**src/rtl/selector_pulse_scheduler.sv**
```systemverilog
// Shared output scheduler for the mode/light selector lines: queues debounced events per
// channel and emits fixed-width active-low pulses, round-robin arbitrated, with a minimum gap.
module selector_pulse_scheduler #(
    parameter int unsigned PULSE_CYCLES   = 8,
    parameter int unsigned GAP_CYCLES     = 4,
    parameter int unsigned STARTUP_CYCLES = 16,
    parameter int unsigned PEND_MAX       = 3,
    parameter int unsigned CNT_W          = 8
) (
    input  logic       clk,
    input  logic       resetn,
    input  logic       mode_req,
    input  logic       light_req,
    output logic       mode_selector_out,
    output logic       light_selector_out,
    output logic       busy,
    output logic [1:0] mode_pending,
    output logic [1:0] light_pending,
    output logic       overflow
);

    typedef enum logic [1:0] {StStartup, StIdle, StPulse, StGap} state_e;

    state_e           state_q;
    logic [CNT_W-1:0] cnt_q;
    logic             last_light_q;
    logic             mode_sel_q, light_sel_q, overflow_q;
    logic [1:0]       mode_pend_q, light_pend_q;
    logic [1:0]       mode_pend_d, light_pend_d;
    logic             grant_slot, grant_mode, grant_light;
    logic             mode_drop, light_drop;

    always_comb begin
        grant_slot  = (state_q == StIdle) ||
                      (state_q == StGap && cnt_q == CNT_W'(GAP_CYCLES - 1));
        // Mode wins a collision unless it was granted last.
        grant_mode  = grant_slot && (mode_pend_q != 2'd0) &&
                      ((light_pend_q == 2'd0) || last_light_q);
        grant_light = grant_slot && (light_pend_q != 2'd0) && !grant_mode;

        mode_drop   = mode_req && !grant_mode && (mode_pend_q == 2'(PEND_MAX));
        light_drop  = light_req && !grant_light && (light_pend_q == 2'(PEND_MAX));

        mode_pend_d = mode_pend_q;
        if (mode_req && !grant_mode && !mode_drop) begin
            mode_pend_d = mode_pend_q + 2'd1;
        end else if (grant_mode && !mode_req) begin
            mode_pend_d = mode_pend_q - 2'd1;
        end

        light_pend_d = light_pend_q;
        if (light_req && !grant_light && !light_drop) begin
            light_pend_d = light_pend_q + 2'd1;
        end else if (grant_light && !light_req) begin
            light_pend_d = light_pend_q - 2'd1;
        end
    end

    always_ff @(posedge clk or negedge resetn) begin
        if (!resetn) begin
            state_q      <= StStartup;
            cnt_q        <= '0;
            last_light_q <= 1'b1;
            mode_sel_q   <= 1'b1;
            light_sel_q  <= 1'b1;
            overflow_q   <= 1'b0;
            mode_pend_q  <= 2'd0;
            light_pend_q <= 2'd0;
        end else begin
            mode_pend_q  <= mode_pend_d;
            light_pend_q <= light_pend_d;
            overflow_q   <= mode_drop || light_drop;
            if (grant_mode || grant_light) begin
                state_q      <= StPulse;
                cnt_q        <= '0;
                last_light_q <= grant_light;
                mode_sel_q   <= !grant_mode;
                light_sel_q  <= !grant_light;
            end else begin
                case (state_q)
                    StStartup: begin
                        if (cnt_q == CNT_W'(STARTUP_CYCLES - 1)) begin
                            state_q <= StIdle;
                            cnt_q   <= '0;
                        end else begin
                            cnt_q <= cnt_q + CNT_W'(1);
                        end
                    end
                    StIdle: cnt_q <= '0;
                    StPulse: begin
                        if (cnt_q == CNT_W'(PULSE_CYCLES - 1)) begin
                            state_q     <= StGap;
                            cnt_q       <= '0;
                            mode_sel_q  <= 1'b1;
                            light_sel_q <= 1'b1;
                        end else begin
                            cnt_q <= cnt_q + CNT_W'(1);
                        end
                    end
                    StGap: begin
                        if (cnt_q == CNT_W'(GAP_CYCLES - 1)) begin
                            state_q <= StIdle;
                            cnt_q   <= '0;
                        end else begin
                            cnt_q <= cnt_q + CNT_W'(1);
                        end
                    end
                    default: begin
                        state_q <= StStartup;
                        cnt_q   <= '0;
                    end
                endcase
            end
        end
    end

    assign mode_selector_out  = mode_sel_q;
    assign light_selector_out = light_sel_q;
    assign busy               = (state_q != StIdle);
    assign mode_pending       = mode_pend_q;
    assign light_pending      = light_pend_q;
    assign overflow           = overflow_q;

endmodule

```
**config.mk**
```make
export PLATFORM = asap7
export DESIGN_NAME = selector_pulse_scheduler
export DESIGN_NICKNAME = d
export VERILOG_FILES = /design/src/rtl/selector_pulse_scheduler.sv
export SDC_FILE = /design/constraint.sdc
export NUM_CORES = 1
export LEC_CHECK = 0
export BUFFER_PORTS_ARGS = -buffer_cell BUFx4_ASAP7_75t_R
export CAP_MARGIN = 0
export CORE_MARGIN = 0.75
export CORE_UTILIZATION = 30
export CORNER = WC
export DETAILED_ROUTE_END_ITERATION = 6
export PLACE_DENSITY = 0.5
export SLEW_MARGIN = 5
export SYNTH_ARGS = -nofsm -noshare
export SYNTH_HDL_FRONTEND = slang
export SYNTH_SLANG_ARGS = --single-unit
```
**constraint.sdc**
```tcl
# times in ps, capacitances in fF
create_clock -name clk -period 699 [get_ports clk]
set_input_delay 139.8 -clock clk [delete_from_list [all_inputs] [get_ports clk]]
set_output_delay 139.8 -clock clk [all_outputs]
set_load 1 [all_outputs]
```
==> results.md <==
* Post-Syn Area per Cell at 0.144 µm²
* CP arrival at 340 ps
* Leakage dissipation at 190 nW
* Area Growth Syn to Fin at 22.5%
* Root buf cell: BUFx2
* R2R Setup Slk at 262 ps
* Most frequent cell after synthesis: DFFASRHQNx1
* Post-Synthesis Cell Area at 14.7 µm²
* First-pass GRT wire length at 396 µm
* Share of layout cells above drive strength 1 at 30.8%
* Hpwl dp at 177 µm
* Setup Viol. Count Final at 0
* Busiest layer in global routing: M2
* Initial Util at 31.3%
* Outcome: completed
* Chip Width at 8.51 µm
* First DRT Iteration DRCs at 15
* Area share of the largest cell type after synthesis at 46.3%
* M3 Use GR at 8.86%
* # resized after CTS at 0
* Sequential Power Share at 49.8%
* Total internal power at 0.0000272 W
* F_max at 2090 MHz
* Nets@finish at 135
* H-tree Lvls at 1
* CP endpoint kind: primary output
* Period minus WS final at 479 ps
* Post-synth top area cell: DFFASRHQNx1
* Final clock skew at 7.45 ps
* Asr flop ratio synth at 100%
* Critical-path top delay cell: DFFASRHQNx1
* Placed cell areas at 17.6 µm²
* Longest Clk Path Bufs at 2
* Synth area leaders: DFFASRHQNx1 (46%), INVx1 (4.5%), OR3x1 (4.2%)
* CTS Buf Count at 3
* Vias in the first global route at 901
* Grt M2 use at 9.87%
* Vias at 961
* Pre-antenna DRT Iters at 2
* Post-synth top cells: DFFASRHQNx1 (18), INVx1 (15), OR3x1 (7)
* Crit path max-delay family: flip-flops
* Mapped Cells at 102
* Ys flop type: DFFASRHQNx1
* Logic gate share of total power at 11.5%
* Clk sink count at 18
* Cell Chain, Critical Path: INVx1 -> AND2x2 -> INVx1 -> BUFx4
* Die area at 72.4 µm²
* Clock power share at 38.7%
* Synthesis-stage register bit count at 18
* GP Congestion at 0.499
* GRT Resource Usage Total at 4.46%
* Synthesis warning total at 1
* Final Hold Fails at 0
* Slew at the pin with the worst max-slew slack at 110 ps
* Die Height at 8.51 µm
* Final setup TNS at 0 ps
* Rows at 25
* Clock latency on the worst-skew pair at 67 ps
* Fillers at 237
* Max_slew headroom at 65.7%
* CP max stage delay at 124 ps
* Seq/Total Area, Yosys at 46.3%
* DRT antenna net count at 0
* Post-route cell area at 18.0 µm²
* Cell Pwr Density at 2100 nW/µm²
* Core box area at 47.0 µm²
* Total gr overflow at 0
* Post-CTS Setup Inserts at 0
* Routed wire length at 228 µm
* Startpoint class of the critical path: flip-flop
* Per-cell routed wire length at 1.27 µm
* Peak supply drop at 0.524 mV
* Pin count of the biggest net entering global routing at 19
* Psw at 0.0000104 W
* # diodes at 0
* Max Cap Viol at 0
* Port buffer count at 11
* CP dominant cell by count: INVx1
* Type of the tightest min-delay check: input port to asynchronous set/reset pin
* Ports at 12
* WS Path Type: flip-flop to primary output
* Drt drc at 0
* Reg clk slew, reported paths at 52 ps
* Via density at 5.34
* Max Slew Vio Count at 0
* CTS tree: built
* Critical path buffers and inverters at 3
* GR Util M4 at 1.55%
* Switch share at 27.6%
* Critical path peak fanout at 5
* Critical Path RT at 559 ps
* Unrepaired setup endpoints after global routing: false
* Distinct cells, synth at 29
* Hold-fix buffer count after cts at 0
* Final worst path period share at 68.6%
-- cells by family after synthesis --
group	share of synthesized area, %
AO/OA/AOI/OAI	15.5
other	0.297
AND/OR/NAND/NOR	25.1
buffers and inverters	7.23
flip-flops	46.3
XOR/XNOR	5.45
-- cell usage in the layout, fill, tap and decap left out, types with 2 or more instances in the layout --
| master | n |
|---|---|
| AND5x1 | 2 |
| OAI21x1 | 2 |
| TIEHIx1 | 18 |
| AND2x2 | 4 |
| NAND2x1 | 5 |
| OA21x2 | 5 |
| OR3x1 | 7 |
| AO21x1 | 4 |
| OR2x2 | 3 |
| XOR2x2 | 2 |
| AO22x2 | 2 |
| INVx1 | 15 |
| NOR2x1 | 5 |
| DFFASRHQNx1 | 18 |
| XNOR2x2 | 3 |
| AND4x2 | 2 |
| AND3x1 | 4 |
| OR4x1 | 3 |
| BUFx2 | 3 |
| AOI21x1 | 4 |
| BUFx4 | 11 |
-- registers in the layout, summed over array words and instances, names as in the netlist --
register / count
cnt_q: 8
last_light_q: 1
light_pending: 2
light_selector_out: 1
mode_pending: 2
mode_selector_out: 1
overflow: 1
state_q: 2
-- metrics by stage --
step	hold slack, ps	power, W	utilization [%]	std cells	setup slack (ps)
2_1_floorplan	80.8	0.0000222	-	119	290
3_3_place_gp	86.0	0.0000238	37.5	176	278
3_5_place_dp	87.0	0.0000238	37.5	176	273
4_1_cts	71.6	0.0000382	38.4	180	217
5_1_grt	70.1	0.0000393	38.4	180	204
6_report	73.1	0.0000378	38.4	180	220
-- layout make-up --
type | count | area (µm²) | share of cell area, %
timing repair buffer | 11 | 1.12 | 6.22
sequential | 18 | 6.82 | 37.8
clock buffer | 4 | 0.394 | 2.18
inverter | 15 | 0.656 | 3.64
multi-input combinational | 64 | 6.79 | 37.7
tap | 50 | 1.46 | 8.08
tie | 18 | 0.787 | 4.37
-- path summary, 6_finish.rpt --
check                                                from                             end  depth (start not counted)
min in group clk           light_selector_out$_DFFE_PN1P_  light_selector_out$_DFFE_PN1P_                          1
max                                state_q[0]$_DFFE_PN0P_                            busy                          4
min                                                resetn              cnt_q[1]$_DFF_PN0_                          1
max in group asynchronous                          resetn        last_light_q$_DFFE_PN1P_                          1
min reg2reg                light_selector_out$_DFFE_PN1P_  light_selector_out$_DFFE_PN1P_                          1
max reg2reg                            cnt_q[4]$_DFF_PN0_    light_pending[0]$_DFFE_PN0P_                          5
-- power groups by stage --
stage / Combinational (W) / Clock [W] / Sequential, W
final: 0.00000433 / 0.0000147 / 0.0000188
after global routing: 0.00000467 / 0.0000157 / 0.0000189
after detailed placement: 0.00000437 / 0 / 0.0000194
after CTS: 0.00000438 / 0.0000150 / 0.0000188
after global placement: 0.00000435 / 0 / 0.0000194
after floorplan: 0.00000355 / 0 / 0.0000186
-- routing by layer --
metal  vias up  wire, µm
M1         379         -
M2         550        95
M3          26       111
M4           6        16
M5           0         5
M6           0         0
M7           -         0
Power figures use the tool's default switching activity.
